This design was run with modified .lib files in place of the original ASAP7 PDK's. Gate delays, capacitances and power were changed (see the excerpt below), so these are not the results of the original ASAP7. The PDK's .lef, .gds and wire RC files are unchanged.

File: src/rtl/cam_sccb_config.sv
// OV7670 power-up sequencer: walks a fixed register table and issues each entry
// as a 3-phase SCCB write (device ID, register, value) on SIOC / open-drain SIOD.
module cam_sccb_config #(
  parameter int         QUARTER   = 250,
  parameter logic [7:0] DEV_ADDR  = 8'h42,
  parameter int         DELAY_CYC = 1000000
) (
  input  logic       clk,
  input  logic       rst,
  input  logic       start,
  output logic       sioc,
  output logic       siod_oe,
  output logic       busy,
  output logic       done,
  output logic [2:0] cfg_index
);

  localparam int TW = (QUARTER > 1) ? $clog2(QUARTER) : 1;
  localparam int DW = (DELAY_CYC > 1) ? $clog2(DELAY_CYC) : 1;

  typedef enum logic [2:0] {
    S_IDLE, S_START, S_BIT, S_STOP, S_GAP, S_DELAY, S_DONE
  } state_t;

  state_t        state, state_n;
  logic [TW-1:0] tcnt, tcnt_n;
  logic [1:0]    qtr, qtr_n;
  logic [4:0]    bidx, bidx_n;
  logic [DW-1:0] dcnt, dcnt_n;
  logic [2:0]    idx_n;
  logic          busy_n, done_n, sioc_n, oe_n;
  logic          q_end, phase_end;

  function automatic logic [15:0] entry(input logic [2:0] i);
    case (i)
      3'd0:    entry = 16'h1280;
      3'd1:    entry = 16'h1204;
      3'd2:    entry = 16'h40D0;
      3'd3:    entry = 16'h8C02;
      3'd4:    entry = 16'h0C04;
      default: entry = 16'h3E1A;
    endcase
  endfunction

  // Don't-care (ack) slots carry a 1 so SIOD is released there.
  function automatic logic [26:0] frame(input logic [2:0] i);
    logic [15:0] e;
    e = entry(i);
    frame = {DEV_ADDR, 1'b1, e[15:8], 1'b1, e[7:0], 1'b1};
  endfunction

  // Returns {sioc, siod_oe} for a given position in the write.
  function automatic logic [1:0] lines(input state_t st, input logic [1:0] q,
                                       input logic [4:0] b, input logic [2:0] i);
    logic [26:0] f;
    f = frame(i);
    case (st)
      S_START: lines = {1'b1, q[1]};
      S_BIT:   lines = {q[1], ~f[5'd26 - b]};
      S_STOP:  lines = {q != 2'd0, ~q[1]};
      default: lines = 2'b10;
    endcase
  endfunction

  assign q_end     = (tcnt == TW'(QUARTER - 1));
  assign phase_end = q_end && (qtr == 2'd3);

  always_comb begin
    state_n = state;
    tcnt_n  = tcnt;
    qtr_n   = qtr;
    bidx_n  = bidx;
    dcnt_n  = dcnt;
    idx_n   = cfg_index;
    busy_n  = busy;
    done_n  = done;

    if (state == S_START || state == S_BIT || state == S_STOP || state == S_GAP) begin
      if (q_end) begin
        tcnt_n = '0;
        qtr_n  = qtr + 2'd1;
      end else begin
        tcnt_n = tcnt + TW'(1);
      end
    end

    case (state)
      S_IDLE, S_DONE: begin
        if (start) begin
          state_n = S_START;
          idx_n   = 3'd0;
          busy_n  = 1'b1;
          done_n  = 1'b0;
          tcnt_n  = '0;
          qtr_n   = 2'd0;
          bidx_n  = 5'd0;
        end
      end
      S_START: if (phase_end) begin
        state_n = S_BIT;
        bidx_n  = 5'd0;
      end
      S_BIT: if (phase_end) begin
        if (bidx == 5'd26) state_n = S_STOP;
        else               bidx_n  = bidx + 5'd1;
      end
      S_STOP: if (phase_end) state_n = S_GAP;
      S_GAP: if (phase_end) begin
        // Entry 0 is the soft reset; the sensor needs settle time before the rest.
        if (cfg_index == 3'd0) begin
          state_n = S_DELAY;
          dcnt_n  = '0;
        end else if (cfg_index < 3'd5) begin
          idx_n   = cfg_index + 3'd1;
          state_n = S_START;
        end else begin
          state_n = S_DONE;
          busy_n  = 1'b0;
          done_n  = 1'b1;
        end
      end
      S_DELAY: begin
        if (dcnt == DW'(DELAY_CYC - 1)) begin
          state_n = S_START;
          idx_n   = 3'd1;
          tcnt_n  = '0;
          qtr_n   = 2'd0;
        end else begin
          dcnt_n = dcnt + DW'(1);
        end
      end
      default: state_n = S_IDLE;
    endcase

    {sioc_n, oe_n} = lines(state_n, qtr_n, bidx_n, idx_n);
  end

  always_ff @(posedge clk or negedge rst) begin
    if (!rst) begin
      state     <= S_IDLE;
      tcnt      <= '0;
      qtr       <= 2'd0;
      bidx      <= 5'd0;
      dcnt      <= '0;
      cfg_index <= 3'd0;
      busy      <= 1'b0;
      done      <= 1'b0;
      sioc      <= 1'b1;
      siod_oe   <= 1'b0;
    end else begin
      state     <= state_n;
      tcnt      <= tcnt_n;
      qtr       <= qtr_n;
      bidx      <= bidx_n;
      dcnt      <= dcnt_n;
      cfg_index <= idx_n;
      busy      <= busy_n;
      done      <= done_n;
      sioc      <= sioc_n;
      siod_oe   <= oe_n;
    end
  end

endmodule

File: config.mk
export PLATFORM = asap7
export DESIGN_NAME = cam_sccb_config
export DESIGN_NICKNAME = d
export VERILOG_FILES = /design/src/rtl/cam_sccb_config.sv
export SDC_FILE = /design/constraint.sdc
export NUM_CORES = 1
export LEC_CHECK = 0
export ABC_AREA = 1
export BUFFER_PORTS_ARGS = -buffer_cell BUFx2_ASAP7_75t_R
export CORE_MARGIN = 1.2
export CORE_UTILIZATION = 45
export CORNER = TC
export CTS_CLUSTER_SIZE = 20
export DETAILED_ROUTE_END_ITERATION = 8
export PLACE_DENSITY = 0.66
export SETUP_SLACK_MARGIN = 30.0
export SYNTH_ARGS = -nofsm -noshare
export SYNTH_HDL_FRONTEND = slang
export SYNTH_SLANG_ARGS = --single-unit
export TC_NLDM_LIB_FILES = /design/modified/asap7sc7p5t_AO_RVT_TT_nldm_211120.lib /design/modified/asap7sc7p5t_INVBUF_RVT_TT_nldm_220122.lib /design/modified/asap7sc7p5t_OA_RVT_TT_nldm_211120.lib /design/modified/asap7sc7p5t_SIMPLE_RVT_TT_nldm_211120.lib /design/modified/asap7sc7p5t_SEQ_RVT_TT_nldm_220123.lib
File: constraint.sdc
# times in ps, capacitances in fF
create_clock -name clk -period 367 [get_ports clk]
set_input_delay 73.4 -clock clk [delete_from_list [all_inputs] [get_ports clk]]
set_output_delay 73.4 -clock clk [all_outputs]
set_load 2 [all_outputs]
File: asap7_excerpts/config.mk
# From asap7/config.mk (excerpt)
# A value set with ?= is a default, which the design's own settings replace.
export DONT_USE_CELLS          = *x1p*_ASAP7* *xp*_ASAP7*
export DONT_USE_CELLS          += SDF* ICG*
export IO_PLACER_H             ?= M4
export IO_PLACER_V             ?= M5
export MIN_ROUTING_LAYER       ?= M2
export MIN_CLK_ROUTING_LAYER   ?= M4
export MAX_ROUTING_LAYER       ?= M7
File: asap7_excerpts/tech.lef
# From asap7/lef/asap7_tech_1x_201209.lef (excerpt)
LAYER M2
  TYPE ROUTING ;
  DIRECTION HORIZONTAL ;
  WIDTH 0.018 ;
  PITCH 0.045 0.036 ;
END M2
LAYER M3
  TYPE ROUTING ;
  DIRECTION VERTICAL ;
  PITCH 0.036 ;
  WIDTH 0.018 ;
END M3
LAYER M4
  TYPE ROUTING ;
  DIRECTION HORIZONTAL ;
  PITCH 0.048 ;
  WIDTH 0.024 ;
END M4
LAYER M5
  TYPE ROUTING ;
  DIRECTION VERTICAL ;
  PITCH 0.048 ;
  WIDTH 0.024 ;
END M5
LAYER M6
  TYPE ROUTING ;
  DIRECTION HORIZONTAL ;
  PITCH 0.064 ;
  WIDTH 0.032 ;
END M6
LAYER M7
  TYPE ROUTING ;
  DIRECTION VERTICAL ;
  PITCH 0.064 ;
  WIDTH 0.032 ;
  TYPE ROUTING ;
  DIRECTION VERTICAL ;
END M7
# From asap7/lef/asap7sc7p5t_28_R_1x_220121a.lef (excerpt)
SITE asap7sc7p5t
  CLASS CORE ;
  SIZE 0.054 BY 0.270 ;
END asap7sc7p5t
File: asap7_excerpts/setRC.tcl
# From asap7/setRC.tcl (excerpt)
# Resistance in kohm and capacitance in fF, per um of wire. Final timing uses extracted values instead.
set_layer_rc -layer M2 -resistance 4.62311E-02 -capacitance 1.84542E-01
set_layer_rc -layer M3 -resistance 3.63251E-02 -capacitance 1.53955E-01
set_layer_rc -layer M4 -resistance 2.03083E-02 -capacitance 1.89434E-01
set_layer_rc -layer M5 -resistance 1.93005E-02 -capacitance 1.71593E-01
set_layer_rc -layer M6 -resistance 1.18619E-02 -capacitance 1.76146E-01
set_layer_rc -layer M7 -resistance 1.25311E-02 -capacitance 1.47030E-01
set_wire_rc -signal -resistance 3.23151E-02 -capacitance 1.73323E-01
set_wire_rc -clock -resistance 5.13971E-02 -capacitance 1.44549E-01
File: asap7_excerpts/modified/cells.lib
/* modified .lib (not the original values) */
/* Excerpt of the modified library that the flow read. It holds, for a selection of cell families,
   the type with the most instances after synthesis. Some cells of the worst setup path after layout
   are included. Delay tables are given for some arcs of that path, cut to the rows and columns near
   its slews and loads. Of an arc's conditions, only those that set its delay on the path are kept.
   Further tables are examples, with their first few index points only. Units and nominal
   conditions, the same in each file, are given once. Everything else is left out. */
/* /design/modified/asap7sc7p5t_AO_RVT_TT_nldm_211120.lib (modified) */
library (asap7sc7p5t_AO_RVT_TT_nldm_211120) {
  delay_model : table_lookup;
  capacitive_load_unit (1,ff);
  leakage_power_unit : "1pW";
  time_unit : "1ps";
  voltage_unit : "1V";
  nom_voltage : 0.7;
  lu_table_template (delay_template_7x7_x1) {
    variable_1 : input_net_transition;
    variable_2 : total_output_net_capacitance;
  }
  power_lut_template (power_template_7x7_x1) {
    variable_1 : input_transition_time;
    variable_2 : total_output_net_capacitance;
  }
  cell (AO31x2_ASAP7_75t_R) {
    area : 0.23328;
    pin (Y) {
      direction : output;
      function : "(A1 * A2 * A3) + (B)";
      timing () {
        related_pin : "B";
        timing_sense : positive_unate;
        timing_type : combinational;
        when : "(A1 * A2 * !A3)";
        cell_rise (delay_template_7x7_x1) {
          index_1 ("5, 10, 20");
          index_2 ("1.44, 2.88");
          values ( \
            "17.7896, 20.9224", \
            "19.0049, 22.0555", \
            "21.527, 24.6074" \
          );
        }
      }
    }
    pin (A1) {
      direction : input;
      capacitance : 1.29585;
    }
    pin (A2) {
      direction : input;
      capacitance : 1.2062;
    }
    pin (A3) {
      direction : input;
      capacitance : 1.19416;
    }
    pin (B) {
      direction : input;
      capacitance : 1.06678;
    }
  }
  cell (AOI21x1_ASAP7_75t_R) {
    area : 0.11664;
    leakage_power () {
      value : 262.805;
    }
    pin (Y) {
      direction : output;
      function : "(!A1 * !B) + (!A2 * !B)";
      timing () {
        related_pin : "A2";
        timing_sense : negative_unate;
        timing_type : combinational;
        cell_fall (delay_template_7x7_x1) {
          index_1 ("5, 10, 20");
          index_2 ("0.36, 0.72, 1.44, 2.88, 5.76");
          values ( \
            "5.18728, 6.01447, 7.63204, 10.8177, 17.1414", \
            "6.08784, 6.9489, 8.57718, 11.7708, 18.0958", \
            "7.45621, 8.44297, 10.2883, 13.6296, 19.9741" \
          );
        }
      }
      internal_power () {
        related_pin : "B";
        when : "(!A1 * !A2)";
        rise_power (power_template_7x7_x1) {
          index_1 ("5, 10");
          index_2 ("0.36, 0.72, 1.44");
          values ( \
            "0.296779, 0.301397, 0.307031", \
            "0.290057, 0.295801, 0.300997" \
          );
        }
      }
    }
    pin (A1) {
      direction : input;
      capacitance : 1.30165;
    }
    pin (A2) {
      direction : input;
      capacitance : 1.12705;
    }
    pin (B) {
      direction : input;
      capacitance : 1.32721;
    }
  }
}
/* /design/modified/asap7sc7p5t_INVBUF_RVT_TT_nldm_220122.lib (modified) */
library (asap7sc7p5t_INVBUF_RVT_TT_nldm_211120) {
  lu_table_template (delay_template_7x7_x1) {
    variable_1 : input_net_transition;
    variable_2 : total_output_net_capacitance;
  }
  cell (BUFx2_ASAP7_75t_R) {
    area : 0.0729;
    leakage_power () {
      value : 350.615;
    }
    pin (Y) {
      direction : output;
      function : "A";
    }
    pin (A) {
      direction : input;
      capacitance : 0.534279;
    }
  }
  cell (BUFx3_ASAP7_75t_R) {
    area : 0.08748;
    pin (Y) {
      direction : output;
      function : "A";
      timing () {
        related_pin : "A";
        timing_sense : positive_unate;
        timing_type : combinational;
        cell_fall (delay_template_7x7_x1) {
          index_1 ("20, 40");
          index_2 ("2.88, 5.76");
          values ( \
            "19.6315, 22.658", \
            "24.7517, 27.8785" \
          );
        }
      }
    }
    pin (A) {
      direction : input;
      capacitance : 0.62959;
    }
  }
  cell (INVx1_ASAP7_75t_R) {
    area : 0.04374;
    leakage_power () {
      value : 135.059;
    }
    pin (Y) {
      direction : output;
      function : "!A";
    }
    pin (A) {
      direction : input;
      capacitance : 0.60133;
    }
  }
  cell (INVx2_ASAP7_75t_R) {
    area : 0.05832;
    pin (Y) {
      direction : output;
      function : "!A";
      timing () {
        related_pin : "A";
        timing_sense : negative_unate;
        timing_type : combinational;
        cell_rise (delay_template_7x7_x1) {
          index_1 ("10, 20, 40");
          index_2 ("1.44, 2.88");
          values ( \
            "6.20951, 8.39055", \
            "8.30302, 11.1144", \
            "11.1517, 15.0626" \
          );
        }
      }
    }
    pin (A) {
      direction : input;
      capacitance : 1.15703;
    }
  }
}
/* /design/modified/asap7sc7p5t_OA_RVT_TT_nldm_211120.lib (modified) */
library (asap7sc7p5t_OA_RVT_TT_nldm_211120) {
  lu_table_template (delay_template_7x7_x1) {
    variable_1 : input_net_transition;
    variable_2 : total_output_net_capacitance;
  }
  cell (OA21x2_ASAP7_75t_R) {
    area : 0.10206;
    leakage_power () {
      value : 380.539;
    }
    pin (Y) {
      direction : output;
      function : "(A1 * B) + (A2 * B)";
      timing () {
        related_pin : "A1";
        timing_sense : positive_unate;
        timing_type : combinational;
        cell_rise (delay_template_7x7_x1) {
          index_1 ("5, 10, 20");
          index_2 ("1.44, 2.88");
          values ( \
            "26.0833, 30.6437", \
            "27.964, 32.5214", \
            "32.0575, 36.5457" \
          );
        }
      }
    }
    pin (A1) {
      direction : input;
      capacitance : 0.460388;
    }
    pin (A2) {
      direction : input;
      capacitance : 0.48546;
    }
    pin (B) {
      direction : input;
      capacitance : 0.475303;
    }
  }
}
/* /design/modified/asap7sc7p5t_SIMPLE_RVT_TT_nldm_211120.lib (modified) */
library (asap7sc7p5t_SIMPLE_RVT_TT_nldm_211120) {
  lu_table_template (delay_template_7x7_x1) {
    variable_1 : input_net_transition;
    variable_2 : total_output_net_capacitance;
  }
  power_lut_template (power_template_7x7_x1) {
    variable_1 : input_transition_time;
    variable_2 : total_output_net_capacitance;
  }
  cell (AND3x1_ASAP7_75t_R) {
    area : 0.08748;
    leakage_power () {
      value : 267.014;
    }
    pin (Y) {
      direction : output;
      function : "(A * B * C)";
      timing () {
        related_pin : "A";
        timing_sense : positive_unate;
        timing_type : combinational;
        cell_rise (delay_template_7x7_x1) {
          index_1 ("5, 10, 20");
          index_2 ("0.72, 1.44, 2.88");
          values ( \
            "30.0074, 35.1893, 44.0513", \
            "31.7826, 37.0293, 45.7895", \
            "35.7092, 40.805, 49.6515" \
          );
        }
      }
    }
    pin (A) {
      direction : input;
      capacitance : 0.524882;
    }
    pin (B) {
      direction : input;
      capacitance : 0.492183;
    }
    pin (C) {
      direction : input;
      capacitance : 0.491538;
    }
  }
  cell (NAND2x1_ASAP7_75t_R) {
    area : 0.08748;
    leakage_power () {
      value : 268.232;
    }
    pin (Y) {
      direction : output;
      function : "(!A) + (!B)";
      timing () {
        related_pin : "A";
        timing_sense : negative_unate;
        timing_type : combinational;
        cell_rise (delay_template_7x7_x1) {
          index_1 ("5, 10, 20");
          index_2 ("0.72, 1.44");
          values ( \
            "13.594, 17.4771", \
            "15.8412, 19.8517", \
            "20.6334, 24.5684" \
          );
        }
      }
    }
    pin (A) {
      direction : input;
      capacitance : 0.990183;
    }
    pin (B) {
      direction : input;
      capacitance : 0.990331;
    }
  }
  cell (NOR2x1_ASAP7_75t_R) {
    area : 0.08748;
    leakage_power () {
      value : 191.206;
    }
    pin (Y) {
      direction : output;
      function : "(!A * !B)";
      timing () {
        related_pin : "A";
        timing_sense : negative_unate;
        timing_type : combinational;
        cell_rise (delay_template_7x7_x1) {
          index_1 ("10, 20");
          index_2 ("0.72, 1.44");
          values ( \
            "10.5931, 13.3707", \
            "12.938, 16.0287" \
          );
        }
      }
      internal_power () {
        related_pin : "B";
        rise_power (power_template_7x7_x1) {
          index_1 ("5, 10");
          index_2 ("0.72, 1.44");
          values ( \
            "0.166499, 0.169762", \
            "0.16122, 0.166241" \
          );
        }
      }
    }
    pin (A) {
      direction : input;
      capacitance : 0.961306;
    }
    pin (B) {
      direction : input;
      capacitance : 0.976493;
    }
  }
  cell (OR3x1_ASAP7_75t_R) {
    area : 0.08748;
    leakage_power () {
      value : 257.833;
    }
    pin (Y) {
      direction : output;
      function : "(A) + (B) + (C)";
      timing () {
        related_pin : "A";
        timing_sense : positive_unate;
        timing_type : combinational;
        cell_rise (delay_template_7x7_x1) {
          index_1 ("5, 10");
          index_2 ("0.72, 1.44, 2.88");
          values ( \
            "13.4377, 16.5286, 22.4025", \
            "15.1302, 18.2152, 24.0984" \
          );
        }
      }
    }
    pin (A) {
      direction : input;
      capacitance : 0.556018;
    }
    pin (B) {
      direction : input;
      capacitance : 0.519878;
    }
    pin (C) {
      direction : input;
      capacitance : 0.520147;
    }
  }
  cell (TIEHIx1_ASAP7_75t_R) {
    area : 0.04374;
    leakage_power () {
      value : 1.64845;
    }
    pin (H) {
      direction : output;
      function : "1";
    }
  }
  cell (XOR2x2_ASAP7_75t_R) {
    area : 0.16038;
    leakage_power () {
      value : 332.62;
    }
    pin (Y) {
      direction : output;
      function : "(A * !B) + (!A * B)";
      timing () {
        related_pin : "A";
        timing_sense : negative_unate;
        timing_type : combinational;
        when : "B";
        cell_rise (delay_template_7x7_x1) {
          index_1 ("5, 10");
          index_2 ("1.44, 2.88, 5.76");
          values ( \
            "40.8513, 45.6922, 53.97", \
            "42.9236, 47.7558, 56.0381" \
          );
        }
      }
    }
    pin (A) {
      direction : input;
      capacitance : 0.745878;
    }
    pin (B) {
      direction : input;
      capacitance : 0.787345;
    }
  }
}
/* /design/modified/asap7sc7p5t_SEQ_RVT_TT_nldm_220123.lib (modified) */
library (asap7sc7p5t_SEQ_RVT_TT_nldm_220123) {
  lu_table_template (delay_template_7x7) {
    variable_1 : input_net_transition;
    variable_2 : total_output_net_capacitance;
  }
  power_lut_template (passive_power_template_7x1) {
    variable_1 : input_transition_time;
  }
  cell (DFFASRHQNx1_ASAP7_75t_R) {
    area : 0.37908;
    leakage_power () {
      value : 522.285;
    }
    pin (QN) {
      direction : output;
      function : "IQN";
      timing () {
        related_pin : "CLK";
        timing_sense : non_unate;
        timing_type : rising_edge;
        cell_fall (delay_template_7x7) {
          index_1 ("10, 20, 40");
          index_2 ("1.44, 2.88, 5.76");
          values ( \
            "57.4636, 66.1876, 79.0795", \
            "60.6882, 69.414, 82.3082", \
            "66.1266, 74.8549, 87.753" \
          );
        }
      }
    }
    pin (CLK) {
      direction : input;
      capacitance : 0.416609;
      internal_power () {
        when : "(!D * !RESETN * !SETN * !QN)";
        rise_power (passive_power_template_7x1) {
          index_1 ("5, 10, 20");
          values ( \
            "0.19759, 0.19544, 0.191829" \
          );
        }
      }
    }
    pin (D) {
      direction : input;
      capacitance : 0.505511;
    }
    pin (RESETN) {
      direction : input;
      capacitance : 0.665811;
    }
    pin (SETN) {
      direction : input;
      capacitance : 0.971505;
    }
    ff (IQN,IQNN) {
      clear : "!SETN";
      clocked_on : "CLK";
      next_state : "!D";
      preset : "!RESETN";
    }
  }
}
Results with the modified .lib:
# The excerpt's cells in the synthesized netlist
[synth_cells_by_type]
columns = ["cell_type", "count", "area_um2"]
rows = [
  ["INVx1", 99, 4.330],
  ["NOR2x1", 71, 6.211],
  ["DFFASRHQNx1", 45, 17.059],
  ["AOI21x1", 38, 4.432],
  ["AND3x1", 21, 1.837],
  ["NAND2x1", 17, 1.487],
  ["INVx2", 16, 0.933],
  ["OA21x2", 13, 1.327],
  ["OR3x1", 11, 0.962],
  ["AO31x2", 7, 1.633],
  ["XOR2x2", 6, 0.962],
  ["BUFx2", 4, 0.292],
  ["BUFx3", 1, 0.087],
  ["TIEHIx1", 1, 0.044],
  ["types not in the excerpt (25)", 107, 13.851],
  ["all cells", 457, 55.448],
]

# Slew, load and delay along the final worst setup path
# Extracted parasitics: loads include the wires, and delays are computed at the effective capacitance, not at the whole load.
[layout_launch]
path_type = "flip-flop to flip-flop"
launch_clock_arrival_ps = 45.4
[layout_path_arcs]
columns = ["cell_type", "arc", "edges", "input_wire_delay_ps", "input_transition_ps", "output_load_fF", "cell_delay_ps"]
rows = [
  ["DFFASRHQNx1", "CLK->QN", "rise->fall", 0.0, 20.2, 3.05, 70.1],
  ["BUFx3", "A->Y", "fall->fall", 0.2, 38.1, 4.43, 25.9],
  ["NOR2x1", "A->Y", "fall->rise", 0.3, 12.9, 0.88, 11.9],
  ["INVx1", "A->Y", "rise->fall", 0.1, 13.6, 2.65, 11.5],
  ["NOR2x2", "B->Y", "fall->rise", 0.1, 16.0, 5.45, 18.8],
  ["INVx2", "A->Y", "rise->fall", 0.5, 30.3, 5.78, 15.7],
  ["AOI21x1", "A2->Y", "fall->rise", 0.3, 19.8, 1.22, 12.4],
  ["AO31x2", "B->Y", "rise->rise", 0.1, 14.6, 1.19, 19.6],
  ["AOI21x1", "A2->Y", "rise->fall", 0.1, 9.4, 3.80, 13.5],
  ["NOR2x2", "B->Y", "fall->rise", 0.3, 24.6, 4.20, 19.0],
  ["INVx1", "A->Y", "rise->fall", 0.2, 25.1, 2.59, 14.0],
  ["AO21x1", "A1->Y", "fall->fall", 0.1, 17.5, 0.85, 18.6],
  ["XOR2x2", "A->Y", "fall->rise", 0.1, 8.3, 2.88, 46.9],
  ["AOI21x1", "B->Y", "rise->fall", 0.4, 24.0, 1.20, 10.2],
  ["INVx2", "A->Y", "fall->rise", 0.1, 12.7, 1.18, 6.3],
  ["AOI21x1", "A2->Y", "rise->fall", 0.1, 6.5, 1.19, 7.3],
  ["INVx2", "A->Y", "fall->rise", 0.0, 12.9, 0.59, 5.4],
]
[layout_capture]
arrival_ps = 375.6
t_required_ps = 398.4
path_slack_ps = 22.8

Results with the modified .lib:
==> impl_metrics.py <==
metrics = {
    "worst_setup_path": {
        "crit_family": "compound AO/OA/AOI/OAI gates",
        "path_depth": 16,
        "worst_path_most_repeated_cell": "AOI21x1_ASAP7_75t_R",
        "end_kind": "flip-flop",
        "regToRegSetupSlack_ps": 23,
        "cpPeakStageDelay_ps": 70,
        "slowest_cell_on_crit_path": "DFFASRHQNx1_ASAP7_75t_R",
        "critical_path.startpoint_type": "flip-flop",
        "rr_worst_depth": 16,
        "timing.critical_path.to": "siod_oe$_DFF_PN0_",
        "timing.critical_path.fanout_max": 5,
        "critical_path.startpoint": "state[1]$_DFF_PN0_",
        "path_class": "reg2reg",
        "crit_chain": "BUFx3 -> NOR2x1 -> INVx1 -> NOR2x2 -> INVx2 -> AOI21x1 -> AO31x2 -> AOI21x1 -> NOR2x2 -> INVx1 -> AO21x1 -> XOR2x2 -> AOI21x1 -> INVx2 -> AOI21x1 -> INVx2",
        "rr_endpoint": "siod_oe$_DFF_PN0_",
        "timing.critical_path.required_ps": 398,
        "worst_ep_arrival_time_ps": 376,
        "r2r-start": "state[1]$_DFF_PN0_",
        "worstPathBufferInverterCount": 6,
    },
    "cells_and_area": {
        "final_cell_count_no_fill": 644,
        "layout.nets": 566,
        "synthToLayoutAreaGrowth_pct": 20.0,
        "layout.cells.most_common": "INVx1_ASAP7_75t_R",
        "layout.cell_area.non_filler_sq_um": 66.6,
        "antennaDiodeCount": 0,
        "layout-drive-gt1-share_pct": 31.4,
        "most-common-layout-cells": "95 x INVx1_ASAP7_75t_R, 65 x NOR2x1_ASAP7_75t_R, 47 x BUFx3_ASAP7_75t_R",
    },
    "placement": {
        "dp.cells": 597,
        "placed_cell_area_sq_um": 60.8,
        "port_buffers": 9,
        "place_hpwl_microns": 764,
        "place.gp.congestion": 0.583,
    },
    "timing": {
        "fin_skew_ps": 3.23,
        "maxSlewHeadroom_pct": 49.7,
        "final.period_utilization_pct": 93.8,
        "hold_violations": 0,
        "setup_viol_count_final": 0,
        "worst_slew_pin_slew_ps": 161,
        "layout_min_cycle_time_ps": 344,
        "grt_setup_unrepaired": "yes",
        "highest_clock_rate_mhz": 2910,
        "maxSlewViolCount": 0,
        "fin_tns_setup_ps": 0,
    },
    "clock_tree": {
        "root_driver": "BUFx4_ASAP7_75t_R",
        "clk_path_buf_depth": 2,
        "cts-buffers-inserted": 5,
        "cts.htree.levels": 2,
        "postCtsHoldBufs": 0,
        "clock_sinks": 45,
        "worst_setup_hold_path_clk_slew_ps": 21,
        "cts_tree": "done",
        "clk_latency_ps": 47,
    },
    "job": {
        "maximum_capacitance_violations": 0,
    },
    "route": {
        "drt_iter0_markers": 51,
        "post_drt_via_cell_ratio": 5.95,
        "postRouteAntennaNets": 0,
        "drt_pre_antenna_iters": 3,
        "wl_m2_microns": 378,
        "routed_len_inst_microns": 1.56,
        "route.m4.wl_microns": 46,
        "routed-wl-m3_microns": 566,
        "routed_wirelength_microns": 1000,
        "via_total_after_detailed_routing": 3831,
        "route.detailed.drc": 0,
    },
    "die": {
        "floorplan.rows": 40,
        "die_y_microns": 13.5,
        "dieArea_sq_um": 182,
        "placeableCoreArea_sq_um": 119,
        "initial_util_pct": 46.6,
        "floorplan.io_pins": 10,
        "dieWidth_microns": 13.5,
    },
    "hold_path": {
        "holdCritPathClass": "in2async",
    },
    "power_and_ir_drop": {
        "worst_vdd_drop_mv": 3.74,
        "p_int_mw": 0.197,
        "p_sw_mw": 0.129,
        "share_clk_of_total_power_pct": 33.6,
        "cellLeakagePower_nw": 136,
        "powerDensity_nw_per_um2": 4900,
        "power.combinational.fraction_pct": 38.4,
        "switching_share_pct": 39.5,
        "relative_contribution_of_sequential_cells_to_total_power_pct": 28.0,
    },
    "synthesis": {
        "mappedNetlistArea_sq_um": 55.4,
        "postSynthRegisterBits": 45,
        "yosysTopAreaCell": "DFFASRHQNx1_ASAP7_75t_R",
        "proportion_of_synthesized_flip_flops_having_asynchronous_set_or_reset_pct": 100,
        "post_synth.cell_area_avg_sq_um": 0.121,
        "seq_area_frac_synth_pct": 30.8,
        "synth-compound-area-share_pct": 22.0,
        "synth_fa_ha_area_share_pct": 0,
        "synth_largest_type_area_fraction_pct": 30.8,
        "synth_comb_area_leader": "simple AND/OR/NAND/NOR gates",
        "synth_xor_area_share_pct": 2.02,
        "ys_types": 39,
        "ys_dominant_reg_cell": "DFFASRHQNx1_ASAP7_75t_R",
        "yosysWarnings": 1,
        "ys_top_cells_by_area": "DFFASRHQNx1_ASAP7_75t_R 31%, NOR2x1_ASAP7_75t_R 11%, AOI21x1_ASAP7_75t_R 8.0%, INVx1_ASAP7_75t_R 7.8%, NOR2x2_ASAP7_75t_R 3.9%",
        "synthSimpleGateAreaFrac_pct": 32.6,
        "synthesis.instances": 457,
    },
    "global_routing": {
        "grt_total_usage_pct": 7.05,
        "first_global_vias": 3694,
        "grt_start_max_net_pins": 46,
        "global_route_wire_length_before_repair_microns": 1700,
        "gr-total-overflow": 0,
    },
    "run_status": {
        "result_of_the_run": "finished clean",
    },
}
[power groups by stage]
stage	clock network (mW)	registers (mW)	logic (mW)
after floorplan	0	0.0952	0.0777
after global placement	0	0.0953	0.0933
after detailed placement	0	0.0956	0.0938
after CTS	0.112	0.0917	0.116
after global routing	0.116	0.0927	0.132
final	0.110	0.0915	0.125
[repair_timing]
item | CTS | global route
pin swaps | 17 | 16
setup buffers | 25 | 14
resized for setup | 11 | 10
endpoints found under the setup margin | 10 | 11
[metrics by stage]
stage / total power, mW / hold WS, ps / utilization (%) / setup WS, ps
floorplan: 0.173 / 47.8 / - / 11.9
global placement: 0.189 / 60.3 / 51.1 / 17.3
detailed placement: 0.189 / 60.4 / 51.1 / 13.4
CTS: 0.320 / 51.9 / 54.4 / 21.6
global route: 0.341 / 51.7 / 55.9 / 8.29
finish: 0.326 / 48.8 / 55.9 / 22.8
[worst register-to-register path, delay by kind of cell (launching register included)]
family,cells,stage delay [ps]
buffers and inverters,6,80
DFF,1,70
and+or+nand+nor,3,50
xor gates and xnor gates,1,47
AOI/OAI and AO/OA,6,83
[worst min-delay path by stage]
stage / endpoint / slack (ps) / startpoint / cells after the start
after floorplan: sioc$_DFF_PN1_ / 48 / rst / 0
after CTS: tcnt[0]$_DFF_PN0_ / 52 / rst / 1
after global placement: dcnt[12]$_DFFE_PN0P_ / 60 / dcnt[12]$_DFFE_PN0P_ / 1
after detailed placement: dcnt[12]$_DFFE_PN0P_ / 60 / dcnt[12]$_DFFE_PN0P_ / 1
after global routing: tcnt[3]$_DFF_PN0_ / 52 / rst / 1
final: tcnt[2]$_DFF_PN0_ / 49 / rst / 1
[kinds of logic (layout without fill, tap and decap cells)]
family | Yosys count | after routing
AO/OA/AOI/OAI | 101 | 101
AND/OR/NAND/NOR | 171 | 171
other | 1 | 45
buffers and inverters | 132 | 195
XOR/XNOR | 7 | 7
flip-flops | 45 | 45
[flip-flops by register name, summed over array words and instances, names as in the netlist]
name       cells
bidx           5
busy           1
cfg_index      3
dcnt          20
done           1
qtr            2
sioc           1
siod_oe        1
state          3
tcnt           8
[synthesized netlist by cell type, drive strengths merged (2+ instances only)]
cell type	count
AND3	21
BUF	8
NOR3	17
AOI22	3
NAND2	23
NOR2	86
AOI21	38
DFFASRHQN	45
AOI211	4
OR3	11
INV	124
AND4	2
XOR2	6
AND2	7
AO21	21
AO32	3
AO31	7
OA21	13
OAI21	8
[layer usage]
layer / share of wire, % / vias to the layer above / track usage, %
M7: 0 / - / 0
M6: 0 / 0 / 0
M5: 1.1 / 0 / 1.10
M4: 4.6 / 11 / 1.25
M3: 56 / 113 / 16.2
M2: 38 / 2123 / 15.3
M1: - / 1584 / -
[layout make-up]
cell class	count	area (sq um)
fill	665	52.4
multi-input combinational	279	32.4
sequential	45	17.1
inverter	124	6.04
timing repair buffer	63	5.79
tap	80	2.33
tie	45	1.97
clock buffer	7	0.919
clock inverter	1	0.0875
No activity file was read; power rests on OpenSTA's default activity.
